===== src/rtl/sfr_bank_ta_pkg.sv =====
// Shared constants for the timed-access SFR bank: SFR addresses, TA unlock keys
// and the TA state encoding.
package sfr_bank_ta_pkg;

   localparam logic [7:0] SFR_B   = 8'hF0;
   localparam logic [7:0] SFR_TA  = 8'hC7;
   localparam logic [7:0] TA_KEY1 = 8'hAA;
   localparam logic [7:0] TA_KEY2 = 8'h55;
   localparam int         TA_CNT_W = 4;

   typedef enum logic [1:0] {
      TA_IDLE  = 2'd0,
      TA_ARMED = 2'd1,
      TA_OPEN  = 2'd2
   } ta_state_e;

   // Register idx of a bank lives at the idx-th 8-aligned byte above base.
   function automatic logic [7:0] sfr_addr(input logic [7:0] base, input int idx);
      return base + 8'(idx * 8);
   endfunction

endpackage


===== src/rtl/sfr_bank_ta_if.sv =====
// SFR write/read bus between the core's SFR block and a register bank.
interface sfr_bank_ta_if;

   logic [7:0] data_in;
   logic [7:0] addr;
   logic       wr_en;
   logic       wr_bit_en;
   logic       bit_in;
   logic [7:0] rd_addr;
   logic [7:0] rd_data;

   modport master (
      output data_in, addr, wr_en, wr_bit_en, bit_in, rd_addr,
      input  rd_data
   );

   modport slave (
      input  data_in, addr, wr_en, wr_bit_en, bit_in, rd_addr,
      output rd_data
   );

endinterface


===== src/rtl/sfr_ta_unlock.sv =====
// Timed-access unlock FSM: 0xAA then 0x55 to the TA register opens a write
// window of TA_WINDOW cycles for protected SFRs.
module sfr_ta_unlock
   import sfr_bank_ta_pkg::*;
#(
   parameter int TA_WINDOW = 4
) (
   input  logic       clock,
   input  logic       reset,
   input  logic       ta_wr,
   input  logic [7:0] data_in,
   input  logic       prot_wr_accepted,
   output logic       ta_open
);

   localparam logic [TA_CNT_W-1:0] CNT_LOAD = TA_CNT_W'(TA_WINDOW - 1);

   ta_state_e           state;
   logic [TA_CNT_W-1:0] cnt;

   always_ff @(posedge clock) begin
      if (!reset) begin
         state <= TA_IDLE;
         cnt   <= '0;
      end else begin
         case (state)
            TA_IDLE: begin
               if (ta_wr && data_in == TA_KEY1) begin
                  state <= TA_ARMED;
                  cnt   <= CNT_LOAD;
               end
            end
            TA_ARMED: begin
               if (ta_wr) begin
                  if (data_in == TA_KEY2) begin
                     state <= TA_OPEN;
                     cnt   <= CNT_LOAD;
                  end else if (data_in == TA_KEY1) begin
                     cnt   <= CNT_LOAD;
                  end else begin
                     state <= TA_IDLE;
                  end
               end else if (cnt == '0) begin
                  state <= TA_IDLE;
               end else begin
                  cnt <= cnt - 1'b1;
               end
            end
            TA_OPEN: begin
               // A single accepted protected write consumes the window.
               if (prot_wr_accepted) begin
                  state <= TA_IDLE;
               end else if (ta_wr) begin
                  if (data_in == TA_KEY1) begin
                     state <= TA_ARMED;
                     cnt   <= CNT_LOAD;
                  end else begin
                     state <= TA_IDLE;
                  end
               end else if (cnt == '0) begin
                  state <= TA_IDLE;
               end else begin
                  cnt <= cnt - 1'b1;
               end
            end
            default: state <= TA_IDLE;
         endcase
      end
   end

   assign ta_open = (state == TA_OPEN);

endmodule


===== src/rtl/sfr_bank_ta.sv =====
// Bank of bit-addressable 8-bit SFRs with byte/bit writes, a registered read
// port and timed-access protection for the registers flagged in PROT_MASK.
module sfr_bank_ta
   import sfr_bank_ta_pkg::*;
#(
   parameter int                      NUM_REGS  = 4,
   parameter logic [7:0]              BASE_ADDR = SFR_B,
   parameter logic [NUM_REGS-1:0]     PROT_MASK = 4'b0010,
   parameter logic [8*NUM_REGS-1:0]   RESET_VAL = '0,
   parameter logic [7:0]              TA_ADDR   = SFR_TA,
   parameter int                      TA_WINDOW = 4
) (
   input  logic                  clock,
   input  logic                  reset,
   sfr_bank_ta_if.slave          bus,
   output logic [8*NUM_REGS-1:0] regs_out,
   output logic                  ta_open,
   output logic                  ta_viol
);

   logic [7:0]          regs [NUM_REGS];
   logic [NUM_REGS-1:0] byte_hit;
   logic [NUM_REGS-1:0] bit_hit;
   logic                prot_hit;
   logic                prot_accepted;
   logic                ta_wr;
   logic [7:0]          rd_next;
   logic [7:0]          rd_reg;
   logic [7:0]          reg_addr;

   assign ta_wr = bus.wr_en && !bus.wr_bit_en && (bus.addr == TA_ADDR);

   // Write decode and read mux both see the pre-write register contents.
   always_comb begin
      byte_hit = '0;
      bit_hit  = '0;
      prot_hit = 1'b0;
      rd_next  = 8'h00;
      reg_addr = 8'h00;
      for (int i = 0; i < NUM_REGS; i++) begin
         reg_addr    = sfr_addr(BASE_ADDR, i);
         byte_hit[i] = bus.wr_en && !bus.wr_bit_en && (bus.addr == reg_addr);
         bit_hit[i]  = bus.wr_en && bus.wr_bit_en && (bus.addr[7:3] == reg_addr[7:3]);
         if (PROT_MASK[i] && (byte_hit[i] || bit_hit[i]))
            prot_hit = 1'b1;
         if (bus.rd_addr == reg_addr)
            rd_next = regs[i];
      end
      if (bus.rd_addr == TA_ADDR)
         rd_next = {7'b0, ta_open};
   end

   assign prot_accepted = prot_hit && ta_open;

   always_ff @(posedge clock) begin
      if (!reset) begin
         for (int i = 0; i < NUM_REGS; i++)
            regs[i] <= RESET_VAL[8*i +: 8];
         rd_reg  <= 8'h00;
         ta_viol <= 1'b0;
      end else begin
         for (int i = 0; i < NUM_REGS; i++) begin
            if (!PROT_MASK[i] || ta_open) begin
               if (byte_hit[i])
                  regs[i] <= bus.data_in;
               else if (bit_hit[i])
                  regs[i][bus.addr[2:0]] <= bus.bit_in;
            end
         end
         rd_reg  <= rd_next;
         ta_viol <= prot_hit && !ta_open;
      end
   end

   assign bus.rd_data = rd_reg;

   for (genvar g = 0; g < NUM_REGS; g++) begin : g_flat
      assign regs_out[8*g +: 8] = regs[g];
   end

   sfr_ta_unlock #(
      .TA_WINDOW (TA_WINDOW)
   ) u_unlock (
      .clock            (clock),
      .reset            (reset),
      .ta_wr            (ta_wr),
      .data_in          (bus.data_in),
      .prot_wr_accepted (prot_accepted),
      .ta_open          (ta_open)
   );

endmodule


===== src/flat_wrapper.sv =====
// flat-port wrapper written by rule: the top's interface ports become plain ports
module sfr_bank_ta_flat import sfr_bank_ta_pkg::*;
#(
   parameter int                      NUM_REGS  = 4,
   parameter logic [7:0]              BASE_ADDR = SFR_B,
   parameter logic [NUM_REGS-1:0]     PROT_MASK = 4'b0010,
   parameter logic [8*NUM_REGS-1:0]   RESET_VAL = '0,
   parameter logic [7:0]              TA_ADDR   = SFR_TA,
   parameter int                      TA_WINDOW = 4
)
  (clock, reset, regs_out, ta_open, ta_viol, bus_data_in, bus_addr, bus_wr_en, bus_wr_bit_en, bus_bit_in, bus_rd_addr, bus_rd_data);
  sfr_bank_ta_if bus_i ();
  input  logic clock;
  input  logic reset;
  output logic [8*NUM_REGS-1:0] regs_out;
  output logic ta_open;
  output logic ta_viol;
  input wire logic [$bits(bus_i.data_in)-1:0] bus_data_in;
  input wire logic [$bits(bus_i.addr)-1:0] bus_addr;
  input wire logic [$bits(bus_i.wr_en)-1:0] bus_wr_en;
  input wire logic [$bits(bus_i.wr_bit_en)-1:0] bus_wr_bit_en;
  input wire logic [$bits(bus_i.bit_in)-1:0] bus_bit_in;
  input wire logic [$bits(bus_i.rd_addr)-1:0] bus_rd_addr;
  output wire logic [$bits(bus_i.rd_data)-1:0] bus_rd_data;
  assign bus_i.data_in = bus_data_in;
  assign bus_i.addr = bus_addr;
  assign bus_i.wr_en = bus_wr_en;
  assign bus_i.wr_bit_en = bus_wr_bit_en;
  assign bus_i.bit_in = bus_bit_in;
  assign bus_i.rd_addr = bus_rd_addr;
  assign bus_rd_data = bus_i.rd_data;
  sfr_bank_ta #(.NUM_REGS(NUM_REGS), .BASE_ADDR(BASE_ADDR), .PROT_MASK(PROT_MASK), .RESET_VAL(RESET_VAL), .TA_ADDR(TA_ADDR), .TA_WINDOW(TA_WINDOW)) u_core (.clock(clock), .reset(reset), .bus(bus_i), .regs_out(regs_out), .ta_open(ta_open), .ta_viol(ta_viol));
endmodule

===== config.mk =====
export PLATFORM = ihp-sg13g2
export DESIGN_NAME = sfr_bank_ta_flat
export DESIGN_NICKNAME = d
export VERILOG_FILES = /design/src/rtl/sfr_bank_ta_pkg.sv /design/src/rtl/sfr_bank_ta_if.sv /design/src/rtl/sfr_ta_unlock.sv /design/src/rtl/sfr_bank_ta.sv /design/src/flat_wrapper.sv
export SDC_FILE = /design/constraint.sdc
export NUM_CORES = 1
export LEC_CHECK = 0
export BUFFER_PORTS_ARGS = -buffer_cell sg13g2_buf_4
export CELL_PAD_IN_SITES_DETAIL_PLACEMENT = 1
export CELL_PAD_IN_SITES_GLOBAL_PLACEMENT = 1
export CORE_MARGIN = 24
export CORE_UTILIZATION = 40
export DETAILED_ROUTE_END_ITERATION = 10
export GPL_ROUTABILITY_DRIVEN = 0
export PLACE_DENSITY_LB_ADDON = 0.12
export SLEW_MARGIN = 15
export SYNTH_ARGS = -nofsm -noshare
export SYNTH_HDL_FRONTEND = slang
export SYNTH_HIERARCHICAL = 1
export SYNTH_SLANG_ARGS = --single-unit

===== constraint.sdc =====
create_clock -name clock -period 4.2 [get_ports clock]
set_input_delay 0.84 -clock clock [delete_from_list [all_inputs] [get_ports clock]]
set_output_delay 0.84 -clock clock [all_outputs]
set_load 0.01 [all_outputs]

==> run_results.csv, run 1 <==
group,metric,value,unit
power,power.density,124,nW/um2
final_layout,final-instance-count-excl-fill,488,
final_layout,antennaDiodeCount,0,
global_route,grt_max_degree,9,
worst_setup_path,critPathMaxFanout,8,
floorplanning,taps,0,
worst_setup_path,critPathArrivalTime,2280,ps
final_layout,final_nets,518,
sta,rsz0062_at_grt,"false",
cts,cts_setup_buffers,0,
cts,cts_made_buffers,9,
logic_synthesis,synthFlopType,"dfrbpq_1",
cts,cts_tree,"done",
logic_synthesis,yosysWarningCount,5,
drt,postRouteAntennaNets,0,
floorplanning,die_y,165,um
sta,post-route-period-util,0.512,
cts,path_clk_slew,50,ps
worst_setup_path,worst-setup-path-type,"primary input to register",
final_layout,register_area,2300,um2
floorplanning,start_util,0.415,
global_route,grt_overflow,0,
floorplanning,fp.dieW,165,um
sta,tightest_slew,648,ps
sta,setup_violations,0,
worst_setup_path,startpoint_type,"primary input",
cts,clk_path_buf_depth,2,
global_route,grt.busiest_layer,"Metal2",
drt,wire_per_inst,32.0,um
final_layout,layout_common_cells,"79 x buf_4, 47 x dfrbpq_1, 47 x tiehi, 27 x o21ai_1, 26 x a22oi_1",
final_layout,multi_input_area,2850,um2
sta,tns,0,ps
final_layout,mostFrequentLayoutCell,"buf_4",
cts,cts_max_level,3,
global_route,grt_pass1_vias,3367,
logic_synthesis,syn_area,5510,um2
logic_synthesis,yosysSeqAreaShare,0.418,
global_route,use_metal2,0.192,
cts,cts_root_buffer,"buf_4",
final_layout,area_delta_synth_final,25.9,%
power,total_power,860,uW
cts,clock-sinks,47,
global_route,use_metal3,0.126,
placed_design,dp_hpwl,12700,um
hold_path,hold_class,"register to register",
floorplanning,row_count,30,
sta,slew-limit-headroom,0.742,
global_route,grtUsagemetal4,0.00303,
cts,clk_latency,240,ps
placed_design,numPortBuffers,70,
worst_setup_path,worstPathRequired,4330,ps
worst_setup_path,critPathCaptureType,"register",
drt,first_pass_iters,4,
logic_synthesis,synthCells,365,
worst_setup_path,crit_top_cell,"buf_1",
floorplanning,die_area,27300,um2
drt,drc,0,
worst_setup_path,slowest_stage,"nor3_2",
drt,dr.first_iter.drc_count,195,
sta,max_freq,465,MHz
sta,min_period,2150,ps
flow_run,maxCapViolCount,0,
drt,vias,3171,
sta,slew_viol_final,0,
worst_setup_path,cpPeakStageDelay,370,ps
drt,via_per_inst,6.50,
run_status,status,"finished clean",
global_route,antenna_found_initial,0,
cts,post_cts_resized,0,
cts,cts_hold_buf,0,
logic_synthesis,syn_area_per_cell,15.1,um2
sta,drv_fanout,0,
global_route,gr-usage-all-layers,0.0785,
sta,skew,8.88,ps
worst_setup_path,crit_chain,"buf_4 > buf_1 > buf_1 > nand4_1 > nor3_2 > a21oi_1 > a21o_1",
floorplanning,core,13300,um2
floorplanning,io_pins,71,
drt,wl,15600,um
final_layout,utilization,0.522,
final_layout,drive_gt1_frac,0.174,
placed_design,place_inst,478,
logic_synthesis,synth.distinct_cells,32,
power,power.leakage,386,nW
global_route,grt_pass1_wl,23800,um
logic_synthesis,synth-seq-cells,47,
sta,finalHoldViolCount,0,
final_layout,fillers,928,
power,ir_drop,1.60,mV
[cell type report]
| class | count | area share |
|---|---|---|
| Sequential cell | 47 | 0.332 |
| Clock inverter | 1 | 0.000785 |
| Multi-Input combinational cell | 269 | 0.411 |
| Clock buffer | 9 | 0.0188 |
| Inverter | 22 | 0.0173 |
| Tie cell | 47 | 0.0492 |
| Timing Repair Buffer | 93 | 0.171 |
[cell usage after synthesis (all sizes together), types with 2 or more instances]
master  count  area, um2
nor3       21        205
and4        7        103
buf        25        221
a22oi      26        282
nor2       23        167
a221oi     19        276
nor4       19        240
nand2      20        145
or2         4       36.3
inv        22        120
nand3      19        172
nand3b      6       76.2
or4         6       87.1
and3        3       38.1
a21oi      20        181
o21ai      27        245
nor2b       5       45.4
nand4      14        152
a21o        7       88.9
nand2b     10       90.7
dfrbpq     47       2300
tiehi       2       14.5
mux2       10        181
[logic make-up (layout without fill, tap and decap cells)]
| group | Yosys count | in the layout | synth area share |
|---|---|---|---|
| AOI/OAI and AO/OA | 99 | 99 | 0.195 |
| xor gates and xnor gates | 1 | 1 | 0.00264 |
| buffers and inverters | 47 | 125 | 0.0619 |
| DFF | 47 | 47 | 0.418 |
| muxes | 10 | 10 | 0.0329 |
| other | 2 | 47 | 0.00264 |
| and+or+nand+nor | 159 | 159 | 0.287 |
[flip-flops by register name (all words and copies together), names as in the netlist]
name and cells:
u_core/bus.rd_data 8, u_core/regs 32, u_core/ta_viol 1, u_core/u_unlock/cnt 4
u_core/u_unlock/state 2
[power breakdown]
part | internal, mW | switching, mW | total, mW
Sequential | 0.604 | 0.000324 | 0.604
Clock | 0.0797 | 0.109 | 0.189
Combinational | 0.0239 | 0.0436 | 0.0676
Total | 0.707 | 0.153 | 0.860
[worst max-delay path, delay by kind of cell]
family / cells / cell delay, ps
buf+inv: 3 / 430
simple gates: 2 / 720
compound gates: 2 / 280
[through the flow]
step | setup slack [ps] | area [um2] | hold slack [ps]
global placement | 1900 | 6800 | 298
finish | 2050 | 6930 | 318
CTS | 2120 | 6930 | 318
global route | 1970 | 6930 | 342
detailed placement | 1870 | 6800 | 302
floorplan | 2190 | 5840 | 273
[per-layer routing]
metal	part of all wire	routed length, um	vias up
Metal5	0	0	-
Metal4	0.035	545	0
Metal2	0.51	7970	1459
Metal3	0.45	7090	94
Metal1	-	-	1618
[final timing paths]
| path | from | endpoint | slack [ps] | cells past startpoint |
|---|---|---|---|---|
| setup / recovery | reset | u_core/regs[0][15] | 2050 | 7 |
| hold / removal | u_core/u_unlock/cnt[3] | u_core/u_unlock/cnt[3] | 320 | 2 |
| setup reg to reg | u_core/u_unlock/state[1] | u_core/regs[0][8] | 2640 | 6 |
| hold reg to reg | u_core/u_unlock/cnt[3] | u_core/u_unlock/cnt[3] | 320 | 2 |
Power figures use the tool's default switching activity.
==> inputs of run 2 (changes only) <==
clock period = 2.2 ns   (was 4.2 ns; I/O delays follow)
==> run 2 against run 1 <==
  * Worst hold slack improved by 3.8 ps
  * Clock power rose by 85%
  * Final cell count rose by 0.41%
  * Count of clock-buffer cells in the layout did not move
  * Via count rose by 1.4%
  * Global-route usage fell by 0.063 points
  * Register-to-register slack got worse by 2000 ps
  * Sequential power rose by 90%
  * Non-clock buffer count rose by 2
  * Combinational power rose by 89%
  * Flip-flop and latch count did not move
  * Cell area rose by 0.21%
  * Largest cell class unchanged
==> run_results.csv, run 2 (synthesis results as in run 1) <==
group,metric,value,unit
cts,post_cts_resized,0,
final_layout,layout_common_cells,"79 x buf_4, 47 x dfrbpq_1, 47 x tiehi, 27 x o21ai_1, 26 x a22oi_1",
placed_design,dpl_cell_area,6810,um2
final_layout,antennaDiodeCount,0,
sta,max_freq,633,MHz
sta,tightest_slew,403,ps
drt,vias,3214,
global_route,antenna_found_initial,0,
floorplanning,start_util,0.415,
power,combinationalPowerShare,0.078,
worst_setup_path,critPathMaxFanout,8,
cts,cts_made_buffers,9,
cts,cts_hold_buf,0,
final_layout,largest_register_ffs,32,
sta,drv_fanout,0,
sta,finalHoldViolCount,0,
drt,drc,0,
final_layout,top_register,"u_core/regs",
global_route,grt_pass1_vias,3451,
global_route,grt_pass1_wl,23700,um
run_status,status,"finished clean",
placed_design,numPortBuffers,70,
sta,slew_viol_final,0,
drt,first_pass_iters,4,
placed_design,dp_hpwl,12500,um
cts,clk_latency,240,ps
final_layout,final_nets,520,
placed_design,place_inst,480,
global_route,gr-usage-all-layers,0.0778,
flow_run,maxCapViolCount,0,
final_layout,mostFrequentLayoutCell,"buf_4",
cts,clk_path_buf_depth,2,
power,ir_drop,4.73,mV
floorplanning,die_y,165,um
final_layout,area_delta_synth_final,26.1,%
sta,min_period,1580,ps
cts,clock-sinks,47,
cts,cts_max_level,3,
worst_setup_path,startpoint_type,"primary input",
sta,post-route-period-util,0.718,
sta,tns,0,ps
power,clkPwrFrac,0.215,
power,switchingPower,281,uW
sta,setup_violations,0,
floorplanning,fp.dieW,165,um
sta,skew,11.0,ps
drt,wire_per_inst,31.0,um
cts,path_clk_slew,50,ps
global_route,grt_overflow,0,
floorplanning,row_count,30,
floorplanning,die_area,27300,um2
final_layout,finalInstanceArea,6950,um2
power,power.leakage,379,nW
worst_setup_path,critPathArrivalTime,1670,ps
sta,rsz0062_at_grt,"false",
cts,cts_root_buffer,"buf_4",
cts,cts_tree,"done",
sta,slew-limit-headroom,0.839,
power,p_seq_frac,0.707,
global_route,grt_max_degree,9,
worst_setup_path,worst-setup-path-type,"primary input to register",
drt,postRouteAntennaNets,0,
final_layout,final-instance-count-excl-fill,490,
power,swShare,0.172,
floorplanning,core,13300,um2
power,power.density,235,nW/um2
floorplanning,io_pins,71,
worst_setup_path,worstPathRequired,2290,ps
sta,hold_ws,321,ps
final_layout,drive_gt1_frac,0.173,
power,total_power,1.63,mW
floorplanning,taps,0,
hold_path,hold_class,"register to register",
power,power.internal,1.35,mW
worst_setup_path,critPathCaptureType,"register",
cts,cts_setup_buffers,0,
drt,via_per_inst,6.56,
drt,dr.first_iter.drc_count,285,
drt,wl,15200,um
## run 2: cell count changes in the layout (fill, tap and decap cells not counted), sizes merged
cell	delta
buf	+2
## run 2: layer usage
metal	vias to the layer above	wire length, um	track usage
Metal5	-	0	0
Metal4	0	395	0
Metal3	59	7080	0.128
Metal2	1537	7710	0.190
Metal1	1618	-	-
## run 2: power by group through the flow
stage / logic, mW / registers [mW] / clock network, mW
final: 0.128 / 1.15 / 0.350
after floorplan: 0.0613 / 1.17 / 0
after detailed placement: 0.125 / 1.17 / 0
after global placement: 0.122 / 1.17 / 0
after CTS: 0.125 / 1.15 / 0.362
after global routing: 0.142 / 1.15 / 0.393
## run 2: critical path, stage by stage
cell,delay (ps)
buf_4,70
nand2b_1,230
nor4_1,230
buf_1,160
buf_1,160
and4_1,180
nor3_1,60
a221oi_1,130
## run 2: layout make-up
cell class	count	area [um2]
flip-flops and latches	47	2300
multi-input cells	269	2850
clock buffers	9	131
fillers	944	6330
clock inverters	1	5.44
tie cells	47	341
repair buffers	95	1200
inverters	22	120
## run 2: final timing paths
path                            end                     start  slack, ps  cells after the start
max          u_core/u_unlock/cnt[1]               bus_addr[3]        620                      8
min          u_core/u_unlock/cnt[3]    u_core/u_unlock/cnt[3]        320                      2
max reg2reg  u_core/u_unlock/cnt[1]  u_core/u_unlock/state[1]        650                      8
min reg2reg  u_core/u_unlock/cnt[3]    u_core/u_unlock/cnt[3]        320                      2
## run 2: through the flow
step,setup slack (ps),util
after CTS,643,0.523
after floorplan,591,-
final,620,0.523
after detailed placement,400,0.513
after global placement,452,0.513
after global routing,464,0.523
==> inputs of run 3 (changes only) <==
ABC_AREA = 1   (was unset)
clock period = 1.5 ns   (was 2.2 ns; I/O delays follow)
==> run 3 against run 2 <==
  * Synthesized cell count grew 39%
  * First-iteration DRC count shrank 42%
  * Largest power group unchanged
  * Global-route usage is essentially flat
  * Die area is 7.7% higher
  * Clock skew down 2.6 ps
  * Via count increased by 12%
  * Area after synthesis rose by 11%
  * Final cell count up 33%
  * Worst setup slack lost 440 ps
  * Critical path depth up 2
  * Clock power is 49% higher
  * Critical endpoint is now u_core/u_unlock/cnt[2]
==> run_results.csv, run 3 <==
group,metric,value,unit
run_status,status,"finished clean",
drt,wl,16700,um
final_layout,mostFrequentLayoutCell,"nand2_1",
floorplanning,die_y,172,um
placed_design,numPortBuffers,70,
power,ir_drop,5.25,mV
cts,cts_hold_buf,0,
cts,cts_made_buffers,9,
sta,drv_fanout,0,
worst_setup_path,r2r_slack,180,ps
hold_path,hold_depth,3,
cts,post_cts_resized,0,
final_layout,area_delta_synth_final,26.0,%
global_route,grt.busiest_layer,"Metal2",
sta,finalHoldViolCount,0,
drt,drc,0,
worst_setup_path,worst-setup-path-type,"primary input to register",
power,combinationalPowerShare,0.070,
worst_setup_path,critPathArrivalTime,1440,ps
global_route,grt_pass1_vias,3719,
logic_synthesis,syn_area_per_cell,12.1,um2
drt,postRouteAntennaNets,0,
power,power.leakage,413,nW
final_layout,fillers,1177,
logic_synthesis,synth_comb_area_leader,"simple AND/OR/NAND/NOR gates",
logic_synthesis,synth_area_leaders,"dfrbpq_1 38%, nand2_1 13%, nor2_1 8.0%",
sta,post-route-period-util,0.883,
cts,cts_root_buffer,"buf_4",
cts,cts_setup_buffers,0,
final_layout,final-instance-count-excl-fill,652,
cts,clk_path_buf_depth,2,
drt,first_pass_iters,4,
sta,setup_violations,0,
logic_synthesis,synth_compound_area_frac,0.0813,
logic_synthesis,synthFlopType,"dfrbpq_1",
cts,path_clk_slew,50,ps
logic_synthesis,syn_area,6110,um2
worst_setup_path,startpoint_type,"primary input",
global_route,grt_overflow,0,
drt,via_per_inst,5.54,
logic_synthesis,synth-simple-area-share,0.465,
global_route,grt_pass1_wl,25700,um
final_layout,utilization,0.516,
logic_synthesis,synth.distinct_cells,28,
logic_synthesis,yosysSeqAreaShare,0.377,
floorplanning,row_count,32,
logic_synthesis,synth-seq-cells,47,
global_route,use_metal3,0.117,
hold_path,hold_class,"primary input to register",
cts,clock-sinks,47,
sta,setup_ws,176,ps
placed_design,dp_hpwl,14300,um
hold_path,hold_start,"reset",
worst_setup_path,worstPathRequired,1620,ps
worst_setup_path,rr_startpoint,"u_core/u_unlock/state[1]",
final_layout,largest_register_ffs,32,
placed_design,dpl_cell_area,7570,um2
logic_synthesis,synth_mux_area_frac,0,
global_route,use_metal2,0.200,
worst_setup_path,reg2reg_to,"u_core/regs[0][10]",
logic_synthesis,yosysTopAreaCell,"dfrbpq_1",
power,clkPwrFrac,0.219,
power,power.density,308,nW/um2
power,swShare,0.171,
logic_synthesis,synthCells,506,
sta,rsz0062_at_grt,"false",
final_layout,finalInstanceArea,7710,um2
logic_synthesis,yosys.area_share.xor_xnor,0.00237,
power,power.internal,1.97,mW
logic_synthesis,yosysMostFrequentCell,"nand2_1",
final_layout,layout_common_cells,"113 x nand2_1, 79 x buf_4, 67 x nor2_1, 52 x nand3_1",
sta,skew,8.42,ps
sta,tns,0,ps
sta,tightest_slew,304,ps
final_layout,antennaDiodeCount,0,
cts,clk_latency,240,ps
cts,cts_max_level,3,
global_route,gr-usage-all-layers,0.0775,
drt,dr.first_iter.drc_count,164,
floorplanning,die_area,29500,um2
sta,slew-limit-headroom,0.879,
final_layout,drive_gt1_frac,0.190,
floorplanning,start_util,0.410,
hold_path,holdPathEnd,"u_core/u_unlock/cnt[2]",
sta,max_freq,755,MHz
logic_synthesis,yosysWarningCount,5,
placed_design,place_inst,642,
worst_setup_path,r2r_cells,8,
global_route,grt_max_degree,9,
drt,wire_per_inst,25.7,um
flow_run,maxCapViolCount,0,
drt,vias,3612,
global_route,grtUsagemetal4,0.00262,
placed_design,dpl_worst_slack,-83.0,ps
power,total_power,2.38,mW
final_layout,final_nets,682,
floorplanning,io_pins,71,
worst_setup_path,critPathCaptureType,"register",
power,p_seq_frac,0.711,
sta,slew_viol_final,0,
floorplanning,taps,0,
power,switchingPower,406,uW
global_route,antenna_found_initial,0,
worst_setup_path,critPathMaxFanout,8,
logic_synthesis,synth_top_cell_area_share,0.377,
sta,hold_ws,238,ps
final_layout,top_register,"u_core/regs",
cts,cts_tree,"done",
floorplanning,core,14900,um2
logic_synthesis,synthTopCellsByCount,"113 x nand2_1, 67 x nor2_1, 52 x nand3_1",
sta,min_period,1320,ps
floorplanning,fp.dieW,172,um
[run 3: changes by cell type in the layout (fill, tap and decap cells not counted), sizes merged, moves of 8 or more]
| cell | previous run | this run |
|---|---|---|
| a21oi | 20 | 28 |
| inv | 23 | 55 |
| nand4 | 14 | 6 |
| nand3 | 19 | 52 |
| buf | 104 | 112 |
| nand2 | 20 | 124 |
| mux2 | 10 | 0 |
| a221oi | 19 | 0 |
| nor2 | 23 | 86 |
| nor2b | 5 | 25 |
| a22oi | 26 | 1 |
| nor4 | 19 | 1 |
[run 3: kinds of logic (layout without fill, tap and decap cells)]
family / Yosys count / count (layout)
and+or+nand+nor: 336 / 336
DFF: 47 / 47
buffers and inverters: 66 / 167
AOI/OAI and AO/OA: 54 / 54
other: 2 / 47
xor gates and xnor gates: 1 / 1
[run 3: worst max path at each step]
stage	start	to
after floorplan	bus_addr[0]	u_core/u_unlock/cnt[1]
after global placement	bus_addr[2]	u_core/u_unlock/cnt[1]
after detailed placement	bus_addr[0]	u_core/u_unlock/cnt[2]
after CTS	bus_addr[0]	u_core/u_unlock/cnt[2]
after global routing	bus_addr[0]	u_core/u_unlock/cnt[2]
final	bus_addr[0]	u_core/u_unlock/cnt[2]
[run 3: area by class of cell]
type / instances / area, um2 / share of cell area
clock inverter: 1 / 5.44 / 0.000706
inverter: 54 / 312 / 0.0405
sequential: 47 / 2300 / 0.299
clock buffer: 9 / 131 / 0.0170
multi-input combinational: 391 / 3350 / 0.435
timing repair buffer: 103 / 1260 / 0.163
tie: 47 / 341 / 0.0443
[run 3: power by group through the flow]
stage | Combinational, mW | Sequential (mW) | Clock (mW)
2_1_floorplan | 0.0727 | 1.71 | 0
3_3_place_gp | 0.158 | 1.71 | 0
3_5_place_dp | 0.162 | 1.71 | 0
4_1_cts | 0.163 | 1.69 | 0.539
5_1_grt | 0.184 | 1.69 | 0.581
6_report | 0.166 | 1.69 | 0.521
[run 3: critical path, cell delays in order]
cell,delay [ps]
buf_4,90
nand3_1,160
nor4_1,210
buf_1,150
inv_2,70
nor3_1,160
nand2_1,110
o21ai_1,50
nand2_1,60
a21oi_1,70
[run 3: routing by layer]
layer / vias up / wire, um
Metal1: 1908 / -
Metal2: 1640 / 9020
Metal3: 64 / 7310
Metal4: 0 / 419
Metal5: - / 0
